--- config.mk ---
export PLATFORM = ihp-sg13g2
export DESIGN_NAME = countdown_timer
export DESIGN_NICKNAME = d
export VERILOG_FILES = /design/src/rtl/countdown_timer.sv
export SDC_FILE = /design/constraint.sdc
export NUM_CORES = 1
export LEC_CHECK = 0
export ABC_AREA = 1
export BUFFER_PORTS_ARGS = -buffer_cell sg13g2_buf_4
export CAP_MARGIN = 15
export CORE_UTILIZATION = 51
export CTS_BUF_LIST = sg13g2_buf_16
export DETAILED_ROUTE_END_ITERATION = 7
export GPL_TIMING_DRIVEN = 0
export PLACE_DENSITY = 0.78
export RECOVER_POWER = 100
export SYNTH_ARGS = -nofsm -noshare
export SYNTH_HDL_FRONTEND = slang
export SYNTH_SLANG_ARGS = --single-unit
--- constraint.sdc ---
create_clock -name NEclk -period 1.8 [get_ports NEclk]
set_clock_uncertainty 0.15 [all_clocks]
set_input_delay 0.36 -clock NEclk [delete_from_list [all_inputs] [get_ports NEclk]]
set_output_delay 0.36 -clock NEclk [all_outputs]
set_load 0.1 [all_outputs]
--- src/rtl/countdown_timer.sv ---
// ============================================================================
// Module   : countdown_timer
// Purpose  : Programmable down-counting timer. A load captures a period and
//            the timer counts it down to zero on enabled falling edges of
//            NEclk, pulsing `expired` when the count runs out. With
//            auto_reload set at expiry the captured period is reloaded with
//            no dead cycle, producing a periodic tick; `wraps` counts these
//            reloads since the last load.
//
// Ports    : NEclk       in  1          clock, all state updates on falling edge
//            reset       in  1          asynchronous, active-high reset
//            load        in  1          capture `period` and start the timer
//            period      in  BITS       timer period in clock cycles
//            stop        in  1          abort the timer (beats load)
//            Enable      in  1          active-low count enable
//            auto_reload in  1          reload the period at expiry
//            count       out BITS       remaining cycles
//            busy        out 1          timer running or paused
//            paused      out 1          timer paused
//            expired     out 1          one-cycle expiry pulse
//            wraps       out WRAP_BITS  auto-reload expiries since last load
//
// Revision : 1.0  initial release
// ============================================================================
`default_nettype none

module countdown_timer #(
  parameter int BITS      = 29,
  parameter int WRAP_BITS = 8
) (
  input  logic                 NEclk,
  input  logic                 reset,
  input  logic                 load,
  input  logic [BITS-1:0]      period,
  input  logic                 stop,
  input  logic                 Enable,
  input  logic                 auto_reload,
  output logic [BITS-1:0]      count,
  output logic                 busy,
  output logic                 paused,
  output logic                 expired,
  output logic [WRAP_BITS-1:0] wraps
);

  // --------------------------------------------------------------------------
  // State encoding
  // --------------------------------------------------------------------------
  localparam logic [1:0] ST_IDLE  = 2'd0;
  localparam logic [1:0] ST_RUN   = 2'd1;
  localparam logic [1:0] ST_PAUSE = 2'd2;

  localparam logic [BITS-1:0]      C_COUNT_ONE = BITS'(1);
  localparam logic [WRAP_BITS-1:0] C_WRAP_ONE  = WRAP_BITS'(1);

  // --------------------------------------------------------------------------
  // Registers
  // --------------------------------------------------------------------------
  logic [1:0]           r_state;
  logic [BITS-1:0]      r_count;
  logic [BITS-1:0]      r_reload_val;
  logic [WRAP_BITS-1:0] r_wraps;
  logic                 r_expired;
  logic                 r_busy;
  logic                 r_paused;

  // --------------------------------------------------------------------------
  // Next-state wires
  // --------------------------------------------------------------------------
  logic [1:0]           w_state_nxt;
  logic [BITS-1:0]      w_count_nxt;
  logic [BITS-1:0]      w_reload_nxt;
  logic [WRAP_BITS-1:0] w_wraps_nxt;
  logic                 w_expired_nxt;
  logic                 w_count_gt_one;
  logic                 w_period_zero;
  logic                 w_enabled;

  assign w_count_gt_one = (r_count > C_COUNT_ONE);
  assign w_period_zero  = (period == '0);
  assign w_enabled      = ~Enable;   // Enable is active-low

  // --------------------------------------------------------------------------
  // Next-state logic. Priority: stop > load > count/hold.
  // --------------------------------------------------------------------------
  always_comb begin
    w_state_nxt   = r_state;
    w_count_nxt   = r_count;
    w_reload_nxt  = r_reload_val;
    w_wraps_nxt   = r_wraps;
    w_expired_nxt = 1'b0;

    if (stop) begin
      // Abort: wraps is deliberately preserved so software can still read
      // how many periods elapsed before the abort.
      w_state_nxt = ST_IDLE;
      w_count_nxt = '0;
    end else if (load) begin
      // A load never decrements on its own edge, and it also swallows an
      // expiry that would have happened on the same edge.
      w_reload_nxt = period;
      w_wraps_nxt  = '0;
      if (w_period_zero) begin
        // Zero-length period expires immediately without entering RUN.
        w_state_nxt   = ST_IDLE;
        w_count_nxt   = '0;
        w_expired_nxt = 1'b1;
      end else begin
        w_count_nxt = period;
        w_state_nxt = w_enabled ? ST_RUN : ST_PAUSE;
      end
    end else begin
      case (r_state)
        ST_RUN, ST_PAUSE: begin
          if (!w_enabled) begin
            w_state_nxt = ST_PAUSE;
          end else if (w_count_gt_one) begin
            w_count_nxt = r_count - C_COUNT_ONE;
            w_state_nxt = ST_RUN;
          end else begin
            // count is 1 here: count never reads 0 while RUN/PAUSE, so this
            // branch is the expiry and no underflow is possible.
            w_expired_nxt = 1'b1;
            if (auto_reload) begin
              // Reload directly into count so the next period starts on
              // this very edge (no dead cycle between pulses).
              w_count_nxt = r_reload_val;
              w_state_nxt = ST_RUN;
              w_wraps_nxt = r_wraps + C_WRAP_ONE;
            end else begin
              w_count_nxt = '0;
              w_state_nxt = ST_IDLE;
            end
          end
        end
        ST_IDLE: begin
          // Enable and auto_reload are ignored while idle.
          w_count_nxt = '0;
        end
        default: begin
          // Unreachable encoding: recover to a clean idle.
          w_state_nxt = ST_IDLE;
          w_count_nxt = '0;
        end
      endcase
    end
  end

  // --------------------------------------------------------------------------
  // State registers: falling edge of NEclk, asynchronous reset.
  // busy/paused are registered from the next state so every output is a
  // flop output rather than a decode of the state register.
  // --------------------------------------------------------------------------
  always_ff @(negedge NEclk or posedge reset) begin
    if (reset) begin
      r_state      <= ST_IDLE;
      r_count      <= '0;
      r_reload_val <= '0;
      r_wraps      <= '0;
      r_expired    <= 1'b0;
      r_busy       <= 1'b0;
      r_paused     <= 1'b0;
    end else begin
      r_state      <= w_state_nxt;
      r_count      <= w_count_nxt;
      r_reload_val <= w_reload_nxt;
      r_wraps      <= w_wraps_nxt;
      r_expired    <= w_expired_nxt;
      r_busy       <= (w_state_nxt != ST_IDLE);
      r_paused     <= (w_state_nxt == ST_PAUSE);
    end
  end

  // --------------------------------------------------------------------------
  // Outputs
  // --------------------------------------------------------------------------
  assign count   = r_count;
  assign busy    = r_busy;
  assign paused  = r_paused;
  assign expired = r_expired;
  assign wraps   = r_wraps;

endmodule

`default_nettype wire

==> qor.json, run 1 <==
{
  "status": {
    "run_status": "did not finish",
    "last-stage-reached": "global routing (5_1_grt)",
    "error": "[ERROR DPL-0038] Utilization greater than 100%, impossible to legalize"
  },
  "clock_tree": {
    "root_buffer": "buf_16",
    "htree_levels": 4,
    "cts_made_buffers": 17,
    "ctsLongestPathBuffers": 2,
    "clkSinkCount": 70
  },
  "placement": {
    "place.gp.congestion": 0.489,
    "numPortBuffers": 74,
    "dpl_cell_area_um2": 8980,
    "dp_hpwl_um": 14300
  },
  "floorplan": {
    "initial_utilization": 0.523,
    "die_width_um": 155,
    "die_h_um": 155,
    "num_rows": 31,
    "num_io_pins": 75
  },
  "synthesis": {
    "netlist.area_leader.share": 0.468,
    "synth_seq_cells": 70,
    "yosys.area.top_type": "dfrbpq_1",
    "cell_types_occupying_the_most_area_after_synthesis": "dfrbpq_1 (47%), nand2_1 (12%), o21ai_1 (6.9%)",
    "synth.distinct_cells": 29,
    "yosysSeqAreaShare": 0.468,
    "netlist_area_um2": 7320,
    "synth_area_per_inst_um2": 13.9,
    "yosys_warnings": 1,
    "syn_nets": 562,
    "syn-instance-count": 527
  },
  "global_route": {
    "grt_start_max_net_pins": 17
  },
  "timing": {
    "postGrtWorstEndpoint": "busy$_DFF_NP0_/D",
    "endpoint_type": "sequential cell input"
  }
}
metrics by stage:
stage	util	hold WS (ns)	TNS, ns	worst slack, ns	instances
2_1_floorplan	-	0.126	-14.13	-0.292	527
3_3_place_gp	0.625	0.137	-35.78	-0.606	601
3_5_place_dp	0.641	0.143	-77.99	-0.993	633
4_1_cts	0.959	0.151	-18.78	-0.289	822
what timing repair did:
action | 4_1_cts
pin swaps | 44
endpoints found under the setup margin | 166
hold buffers | 0
gates resized for setup | 248
setup buffers | 95
Yosys cell counts, drive strengths merged:
cell and instances:
nand4 4, mux2 8, nor3 4, xnor2 14, xor2 5, nor2b 24
nand3b 2, a22oi 1, nand2 123, buf 20, nand2b 1, nor4 10
nand3 15, and2 2, dfrbpq 70, a21oi 45, o21ai 56, inv 58
or2 3, nor2 62
kinds of logic after synthesis:
logic type	count (synthesis)	synth area share
DFF	70	0.468
and+or+nand+nor	250	0.273
buffers and inverters	78	0.0741
AOI/OAI and AO/OA	102	0.127
xor gates and xnor gates	19	0.0377
muxes	8	0.0198
==> run 2, diff against run 1 <==
CORE_UTILIZATION = 40   (was 51)
CTS_BUF_LIST = not set   (was sg13g2_buf_16)
PLACE_DENSITY = not set   (was 0.78)
PLACE_DENSITY_LB_ADDON = 0.15   (was not set)
clock period = 2.34 ns   (was 1.8 ns; I/O delays follow)
==> run 2 against run 1 <==
Net effect: the flow now finishes, with violations (max-fanout violations, negative setup slack); synthesized cell count unchanged; area after synthesis unchanged.
==> qor.json, run 2 <==
{
  "status": {
    "run_status": {"value": "finished with violations", "change": "was did not finish"},
    "violations": "max-fanout violations, negative setup slack"
  },
  "layout": {
    "post_route_cells_drive_above_1_share": 0.327,
    "areaGrowthSynthToFinish_pct": 69.8,
    "mostFrequentLayoutCell": "inv_1",
    "count_of_antenna_diodes_in_the_layout": 0,
    "finish.net_count": 837,
    "layout_common_cells": "inv_1 (131), nand2_1 (97), buf_1 (81)",
    "fin_util": 0.697
  },
  "detailed_routing": {
    "post_detailed_route_count_of_antenna_violating_nets": 0,
    "detailroute.wirelength.metal4_um": 1190,
    "routed_via_density": 5.70,
    "drt_first_pass_iters": 5,
    "remaining_drcs": 0,
    "totalWireLength_um": 21800,
    "routed_wire_length_per_instance_um": 26.9,
    "metal3_length_um": 9310,
    "route.layer.metal2.wl_um": 11300,
    "first_iter_violations": 379,
    "detailroute.via_count": 4621
  },
  "placement": {
    "dp_hpwl": {"value": 14600, "unit": "um", "change": "was 14,300 um"},
    "detailedPlace.worstSlack": {"value": -0.897, "unit": "ns", "change": "was -0.993 ns"},
    "place.gp.congestion": {"value": 0.511, "change": "was 0.489"},
    "numPortBuffers": {"value": 74, "change": "unchanged"}
  },
  "critical_path": {
    "cp-start-kind": "flip-flop",
    "arrival_ns": 1.82,
    "timing.critical_path.max_delay_family": "flip-flops",
    "max_stage_delay_ns": 0.22,
    "critPathBufInv": 1,
    "crit_chain": "buf_16",
    "kind_of_end_point_of_the_critical_path": "primary output",
    "cpMaxStageDelayCell": "dfrbpq_2",
    "criticalPathCategory": "flip-flop to primary output",
    "crit_path_required_time_ns": 1.72,
    "critical_path_peak_fanout": 2
  },
  "timing": {
    "finalHoldWorstSlack_ns": 0.154,
    "timing.final.setup_violations": 107,
    "drv_slew": 0,
    "drv_fanout": 1,
    "max_slew.worst_pin.slew_ns": 0.390,
    "rsz0062_at_grt": "yes",
    "worst_slew_margin_rel": 0.844,
    "post_route_worst_setup_slack_ns": -0.0953,
    "hold_viol": 0
  },
  "global_route": {
    "number_of_global_route_vias_before_repair": 4468,
    "grt_start_max_net_pins": 17,
    "global_route_wire_length_before_repair_um": 31600,
    "gr-usage-all-layers": 0.0993,
    "remaining_global_route_overflow": 0,
    "antenna_violations_before_repair": 0
  },
  "synthesis": {
    "netlist_area": {"value": 7320, "unit": "um2", "change": "unchanged"},
    "synth.distinct_cells": {"value": 29, "change": "unchanged"},
    "yosys_warnings": {"value": 1, "change": "unchanged"},
    "cell_types_occupying_the_most_area_after_synthesis": {"value": "dfrbpq_1 (47%), nand2_1 (12%), o21ai_1 (6.9%)", "change": "unchanged"},
    "synth_top_cells_by_count": {"value": "nand2_1 (118), dfrbpq_1 (70), nor2_1 (59)", "change": "unchanged"},
    "netlist.area_leader.share": {"value": 0.468, "change": "unchanged"},
    "syn_nets": {"value": 562, "change": "unchanged"},
    "yosysSeqAreaShare": {"value": 0.468, "change": "unchanged"},
    "syn-instance-count": {"value": 527, "change": "unchanged"},
    "synth_area_per_inst": {"value": 13.9, "unit": "um2", "change": "unchanged"},
    "synth.most_common_cell": {"value": "nand2_1", "change": "unchanged"},
    "yosys.area.top_type": {"value": "dfrbpq_1", "change": "unchanged"},
    "synth_seq_cells": {"value": 70, "change": "unchanged"},
    "yosys_most_used_dff": {"value": "dfrbpq_1", "change": "unchanged"}
  },
  "power": {
    "vdd_drop_max_v": 0.0150,
    "internal_power_w": 0.00276,
    "power_switching_w": 0.00100,
    "pwr-share-comb": 0.212,
    "power_per_cell_area_nw_per_um2": 302,
    "share_seq_of_total_power": 0.481,
    "power_leakage_nw": 482,
    "power.share.switching": 0.266,
    "share_clk_of_total_power": 0.307
  },
  "floorplan": {
    "die_h": {"value": 170, "unit": "um", "change": "was 155 um"},
    "floorplan.die_area_um2": 29000,
    "die_width": {"value": 170, "unit": "um", "change": "was 155 um"},
    "initial_utilization": {"value": 0.410, "change": "was 0.523"},
    "num_io_pins": {"value": 75, "change": "unchanged"},
    "num_rows": {"value": 35, "change": "was 31"},
    "n_tap_cell": 0,
    "core_area_um2": 17800
  },
  "clock_tree": {
    "root_buffer": {"value": "buf_4", "change": "was buf_16"},
    "ctsLongestPathBuffers": {"value": 2, "change": "unchanged"},
    "cts_made_buffers": {"value": 17, "change": "unchanged"},
    "worst_setup_hold_path_clk_slew_ns": 0.03,
    "clkSinkCount": {"value": 70, "change": "unchanged"},
    "tritoncts_clock_tree": "done",
    "clkLatencyLatePin_ns": 0.33,
    "htree_levels": {"value": 4, "change": "unchanged"}
  },
  "job": {
    "drv_cap": 0
  },
  "min_path": {
    "hp-class": "flip-flop to flip-flop"
  }
}
[run 2: final timing paths]
| kind | endpoint | start | depth (start not counted) | slack [ns] |
|---|---|---|---|---|
| worst max-delay path | count[15] | count[15]$_DFFE_NP0P_ | 1 | -0.1 |
| worst min-delay path | r_reload_val[10]$_DFFE_NP0P_ | r_reload_val[10]$_DFFE_NP0P_ | 2 | 0.15 |
| worst max register to register | count[21]$_DFFE_NP0P_ | count[1]$_DFFE_NP0P_ | 17 | 0.11 |
| worst min register to register | r_reload_val[10]$_DFFE_NP0P_ | r_reload_val[10]$_DFFE_NP0P_ | 2 | 0.15 |
| max in group asynchronous | count[0]$_DFFE_NP0P_ | reset | 5 | -0.01 |
| min in group asynchronous | wraps[5]$_DFFE_NP0P_ | reset | 3 | 1.56 |
[run 2: layout make-up]
cell class	instances	area, um2
inverters	57	339
clock buffers	17	392
multi-input cells	379	3670
fillers	817	5410
plain buffers	18	376
flip-flops and latches	70	3500
repair buffers	189	3720
clock inverters	80	435
[run 2: cell families (layout without fill, tap and decap cells)]
logic type | count (synthesis) | in the layout | share of synthesized area
compound gates | 102 | 102 | 0.127
xor+xnor | 19 | 19 | 0.0377
buf+inv | 78 | 361 | 0.0741
flops | 70 | 70 | 0.468
mux | 8 | 8 | 0.0198
simple gates | 250 | 250 | 0.273
[run 2: per-layer routing]
metal   vias up  track usage  share of wire
Metal2     2109        0.245           0.52
Metal3      189        0.156           0.43
Metal4        2      0.00550          0.054
Metal5        -            0        0.00037
Metal1     2321            -              -
[run 2: metrics by stage]
step,instance area (um2),setup TNS (ns),power (W),std cells
after detailed placement,8850,-60.79,0.00249,633
final,12400,-4.80,0.00376,810
after CTS,11800,-3.81,0.00369,792
after floorplan,7540,-5.06,0.00231,527
after global placement,8620,-37.17,0.00247,601
after global routing,12400,-9.85,0.00392,810
[run 2: timing repair]
item / in CTS / in global routing
endpoints found under the setup margin: 136 / 111
hold buffers: 0 / 0
resized for setup: 178 / 98
setup buffers: 64 / 22
pin swaps: 22 / 26
[run 2: power groups by stage]
stage          registers [W]  logic [W]  clock network [W]
2_1_floorplan        0.00193   0.000243           0.000129
3_3_place_gp         0.00181   0.000533           0.000129
3_5_place_dp         0.00181   0.000550           0.000129
4_1_cts              0.00181   0.000732            0.00114
5_1_grt              0.00182   0.000844            0.00127
6_report             0.00181   0.000796            0.00115
(Power assumes the default switching activity.)
==> run 3, diff against run 2 <==
==> constraint.sdc (replaced) <==
create_clock -name NEclk -period 2.34 [get_ports NEclk]
set_clock_uncertainty 0.15 [all_clocks]
set_input_delay 0.702 -clock NEclk [delete_from_list [all_inputs] [get_ports NEclk]]
set_output_delay 0.702 -clock NEclk [all_outputs]
set_load 0.1 [all_outputs]
==> run 3 against run 2 <==
Net effect: the run still ends with max-fanout violations, negative setup slack unresolved; cell count is 2.0% higher; routed wire length is 9.3% higher; final area is 5.7% higher; worst hold slack hardly changed; via count is 3.4% higher; non-clock buffer count is 16 higher; utilization is 4.0 points higher; critical path type unchanged; critical endpoint is now count[25]; largest power group unchanged; highest routed layer unchanged.
==> qor.json, run 3 (synthesized netlist as in run 2, its figures left out) <==
{
  "detailed_routing": {
    "first_iter_violations": {"value": 373, "change": "was 379"},
    "totalWireLength": {"value": 23800, "unit": "um", "change": "was 21,800 um"},
    "post_detailed_route_count_of_antenna_violating_nets": {"value": 0, "change": "unchanged"},
    "routed_wire_length_per_instance": {"value": 28.8, "unit": "um", "change": "was 26.9 um"},
    "remaining_drcs": {"value": 0, "change": "unchanged"},
    "detailroute.via_count": {"value": 4776, "change": "was 4,621"},
    "drt_first_pass_iters": {"value": 4, "change": "was 5"},
    "routed_via_density": {"value": 5.78, "change": "was 5.70"}
  },
  "global_route": {
    "remaining_global_route_overflow": {"value": 0, "change": "unchanged"},
    "number_of_global_route_vias_before_repair": {"value": 4753, "change": "was 4,468"},
    "gr-usage-all-layers": {"value": 0.105, "change": "was 0.0993"},
    "antenna_violations_before_repair": {"value": 0, "change": "unchanged"},
    "global_route_wire_length_before_repair": {"value": 33800, "unit": "um", "change": "was 31,600 um"},
    "grt_start_max_net_pins": {"value": 17, "change": "unchanged"}
  },
  "layout": {
    "post_route_cells_drive_above_1_share": {"value": 0.366, "change": "was 0.327"},
    "layout.filler_cells": {"value": 732, "change": "was 817"},
    "multi_input_comb_area": {"value": 3760, "unit": "um2", "change": "was 3670 um2"},
    "finish.net_count": {"value": 853, "change": "was 837"},
    "areaGrowthSynthToFinish": {"value": 79.6, "unit": "%", "change": "was 69.8%"},
    "final_area": {"value": 13200, "unit": "um2", "change": "was 12,400 um2"},
    "fin_util": {"value": 0.737, "change": "was 0.697"},
    "mostFrequentLayoutCell": {"value": "inv_1", "change": "unchanged"},
    "count_of_antenna_diodes_in_the_layout": {"value": 0, "change": "unchanged"},
    "layout_common_cells": {"value": "inv_1 (131), nand2_1 (99), buf_1 (79)", "change": "was inv_1 (131), nand2_1 (97), buf_1 (81)"},
    "area.sequential": {"value": 3500, "unit": "um2", "change": "about the same"}
  },
  "critical_path": {
    "cpMaxStageDelayCell": {"value": "dfrbpq_2", "change": "unchanged"},
    "crit_path_required_time": {"value": 1.49, "unit": "ns", "change": "was 1.72 ns"},
    "critical_path_peak_fanout": {"value": 2, "change": "unchanged"},
    "arrival": {"value": 1.84, "unit": "ns", "change": "was 1.82 ns"},
    "critPathBufInv": {"value": 1, "change": "unchanged"},
    "max_stage_delay": {"value": 0.22, "unit": "ns", "change": "about the same"},
    "kind_of_end_point_of_the_critical_path": {"value": "primary output", "change": "unchanged"},
    "crit_chain": {"value": "buf_16", "change": "unchanged"},
    "timing.critical_path.max_delay_family": {"value": "flip-flops", "change": "unchanged"},
    "cp-start-kind": {"value": "flip-flop", "change": "unchanged"},
    "criticalPathCategory": {"value": "flip-flop to primary output", "change": "unchanged"}
  },
  "clock_tree": {
    "cts-hold-fix-buffers": {"value": 0, "change": "unchanged"},
    "clkLatencyLatePin": {"value": 0.34, "unit": "ns", "change": "was 0.33 ns"},
    "clkSinkCount": {"value": 70, "change": "unchanged"},
    "htree_levels": {"value": 4, "change": "unchanged"},
    "worst_setup_hold_path_clk_slew": {"value": 0.04, "unit": "ns", "change": "was 0.03 ns"},
    "tritoncts_clock_tree": {"value": "done", "change": "unchanged"},
    "cts_made_buffers": {"value": 17, "change": "unchanged"},
    "ctsLongestPathBuffers": {"value": 2, "change": "unchanged"},
    "root_buffer": {"value": "buf_4", "change": "unchanged"}
  },
  "floorplan": {
    "die_h": {"value": 170, "unit": "um", "change": "unchanged"},
    "n_tap_cell": {"value": 0, "change": "unchanged"},
    "floorplan.die_area": {"value": 29000, "unit": "um2", "change": "unchanged"},
    "num_rows": {"value": 35, "change": "unchanged"},
    "core_area": {"value": 17800, "unit": "um2", "change": "unchanged"},
    "num_io_pins": {"value": 75, "change": "unchanged"},
    "die_width": {"value": 170, "unit": "um", "change": "unchanged"},
    "initial_utilization": {"value": 0.410, "change": "unchanged"}
  },
  "placement": {
    "dpl_cell_area": {"value": 8970, "unit": "um2", "change": "was 8850 um2"},
    "detailedPlace.worstSlack": {"value": -1.09, "unit": "ns", "change": "was -0.897 ns"},
    "numPortBuffers": {"value": 74, "change": "unchanged"},
    "dp_hpwl": {"value": 14800, "unit": "um", "change": "was 14,600 um"},
    "place.gp.congestion": {"value": 0.508, "change": "was 0.511"}
  },
  "min_path": {
    "hp-class": {"value": "flip-flop to flip-flop", "change": "unchanged"}
  },
  "power": {
    "total_power": {"value": 0.00385, "unit": "W", "change": "was 0.00376 W"},
    "power_leakage": {"value": 468, "unit": "nW", "change": "was 482 nW"},
    "vdd_drop_max": {"value": 0.00322, "unit": "V", "change": "was 0.0150 V"},
    "power_per_cell_area": {"value": 293, "unit": "nW/um2", "change": "was 302 nW/um2"}
  },
  "timing": {
    "max_slew.worst_pin.slew": {"value": 0.370, "unit": "ns", "change": "was 0.390 ns"},
    "hold_viol": {"value": 0, "change": "unchanged"},
    "drv_fanout": {"value": 1, "change": "unchanged"},
    "drv_slew": {"value": 0, "change": "unchanged"},
    "worst_slew_margin_rel": {"value": 0.852, "change": "was 0.844"},
    "rsz0062_at_grt": {"value": "yes", "change": "unchanged"},
    "post_route_worst_setup_slack": {"value": -0.351, "unit": "ns", "change": "was -0.0953 ns"},
    "timing.final.setup_violations": {"value": 170, "change": "was 107"}
  },
  "status": {
    "run_status": {"value": "finished with violations", "change": "unchanged"},
    "violations": {"value": "max-fanout violations, negative setup slack", "change": "unchanged"}
  },
  "job": {
    "drv_cap": {"value": 0, "change": "unchanged"}
  }
}
run 3: cell count changes in the layout (fill, tap and decap cells not counted), sizes merged:
cell  before  now
buf      224  240
run 3: power breakdown:
| group | total, W | switching (W) | internal [W] |
|---|---|---|---|
| Sequential | 0.00181 | 0.0000509 | 0.00176 |
| Clock | 0.00119 | 0.000566 | 0.000624 |
| Combinational | 0.000853 | 0.000437 | 0.000415 |
run 3: repair_timing:
item | 4_1_cts | 5_1_grt
pin swaps | 40 | 18
gates resized for setup | 229 | 74
endpoints found under the setup margin | 170 | 110
cloned | 0 | 0
setup buffers | 85 | 25
run 3: area by class of cell:
type / instances / area share
inverter: 57 / 0.0266
buffer: 16 / 0.0321
clock inverter: 80 / 0.0331
timing repair buffer: 207 / 0.327
multi-input combinational: 379 / 0.286
clock buffer: 17 / 0.0298
sequential: 70 / 0.266
run 3: final timing paths:
kind | from | endpoint | slack, ns | cells after the start
max in group asynchronous | reset | count[3]$_DFFE_NP0P_ | -0.20 | 5
setup / recovery | count[25]$_DFFE_NP0P_ | count[25] | -0.35 | 1
hold / removal | r_reload_val[3]$_DFFE_NP0P_ | r_reload_val[3]$_DFFE_NP0P_ | 0.15 | 2
hold reg to reg | r_reload_val[3]$_DFFE_NP0P_ | r_reload_val[3]$_DFFE_NP0P_ | 0.15 | 2
setup reg to reg | count[4]$_DFFE_NP0P_ | count[10]$_DFFE_NP0P_ | -0.14 | 19
min in group asynchronous | reset | r_reload_val[28]$_DFFE_NP0P_ | 1.95 | 3
run 3: through the flow:
| step | hold WS, ns | std cells | TNS (ns) |
|---|---|---|---|
| after floorplan | 0.126 | 527 | -19.37 |
| after global placement | 0.137 | 601 | -50.36 |
| after detailed placement | 0.140 | 632 | -102.14 |
| after CTS | 0.149 | 808 | -22.69 |
| after global routing | 0.165 | 826 | -38.22 |
| final | 0.155 | 826 | -34.50 |
run 3: metal layers:
metal | track usage | share of wire | up-vias | routed length (um)
Metal2 | 0.262 | 0.51 | 2199 | 12200
Metal5 | 0.00272 | 0.0068 | - | 161
Metal1 | - | - | 2347 | -
Metal3 | 0.161 | 0.41 | 218 | 9820
Metal4 | 0.00755 | 0.067 | 12 | 1590
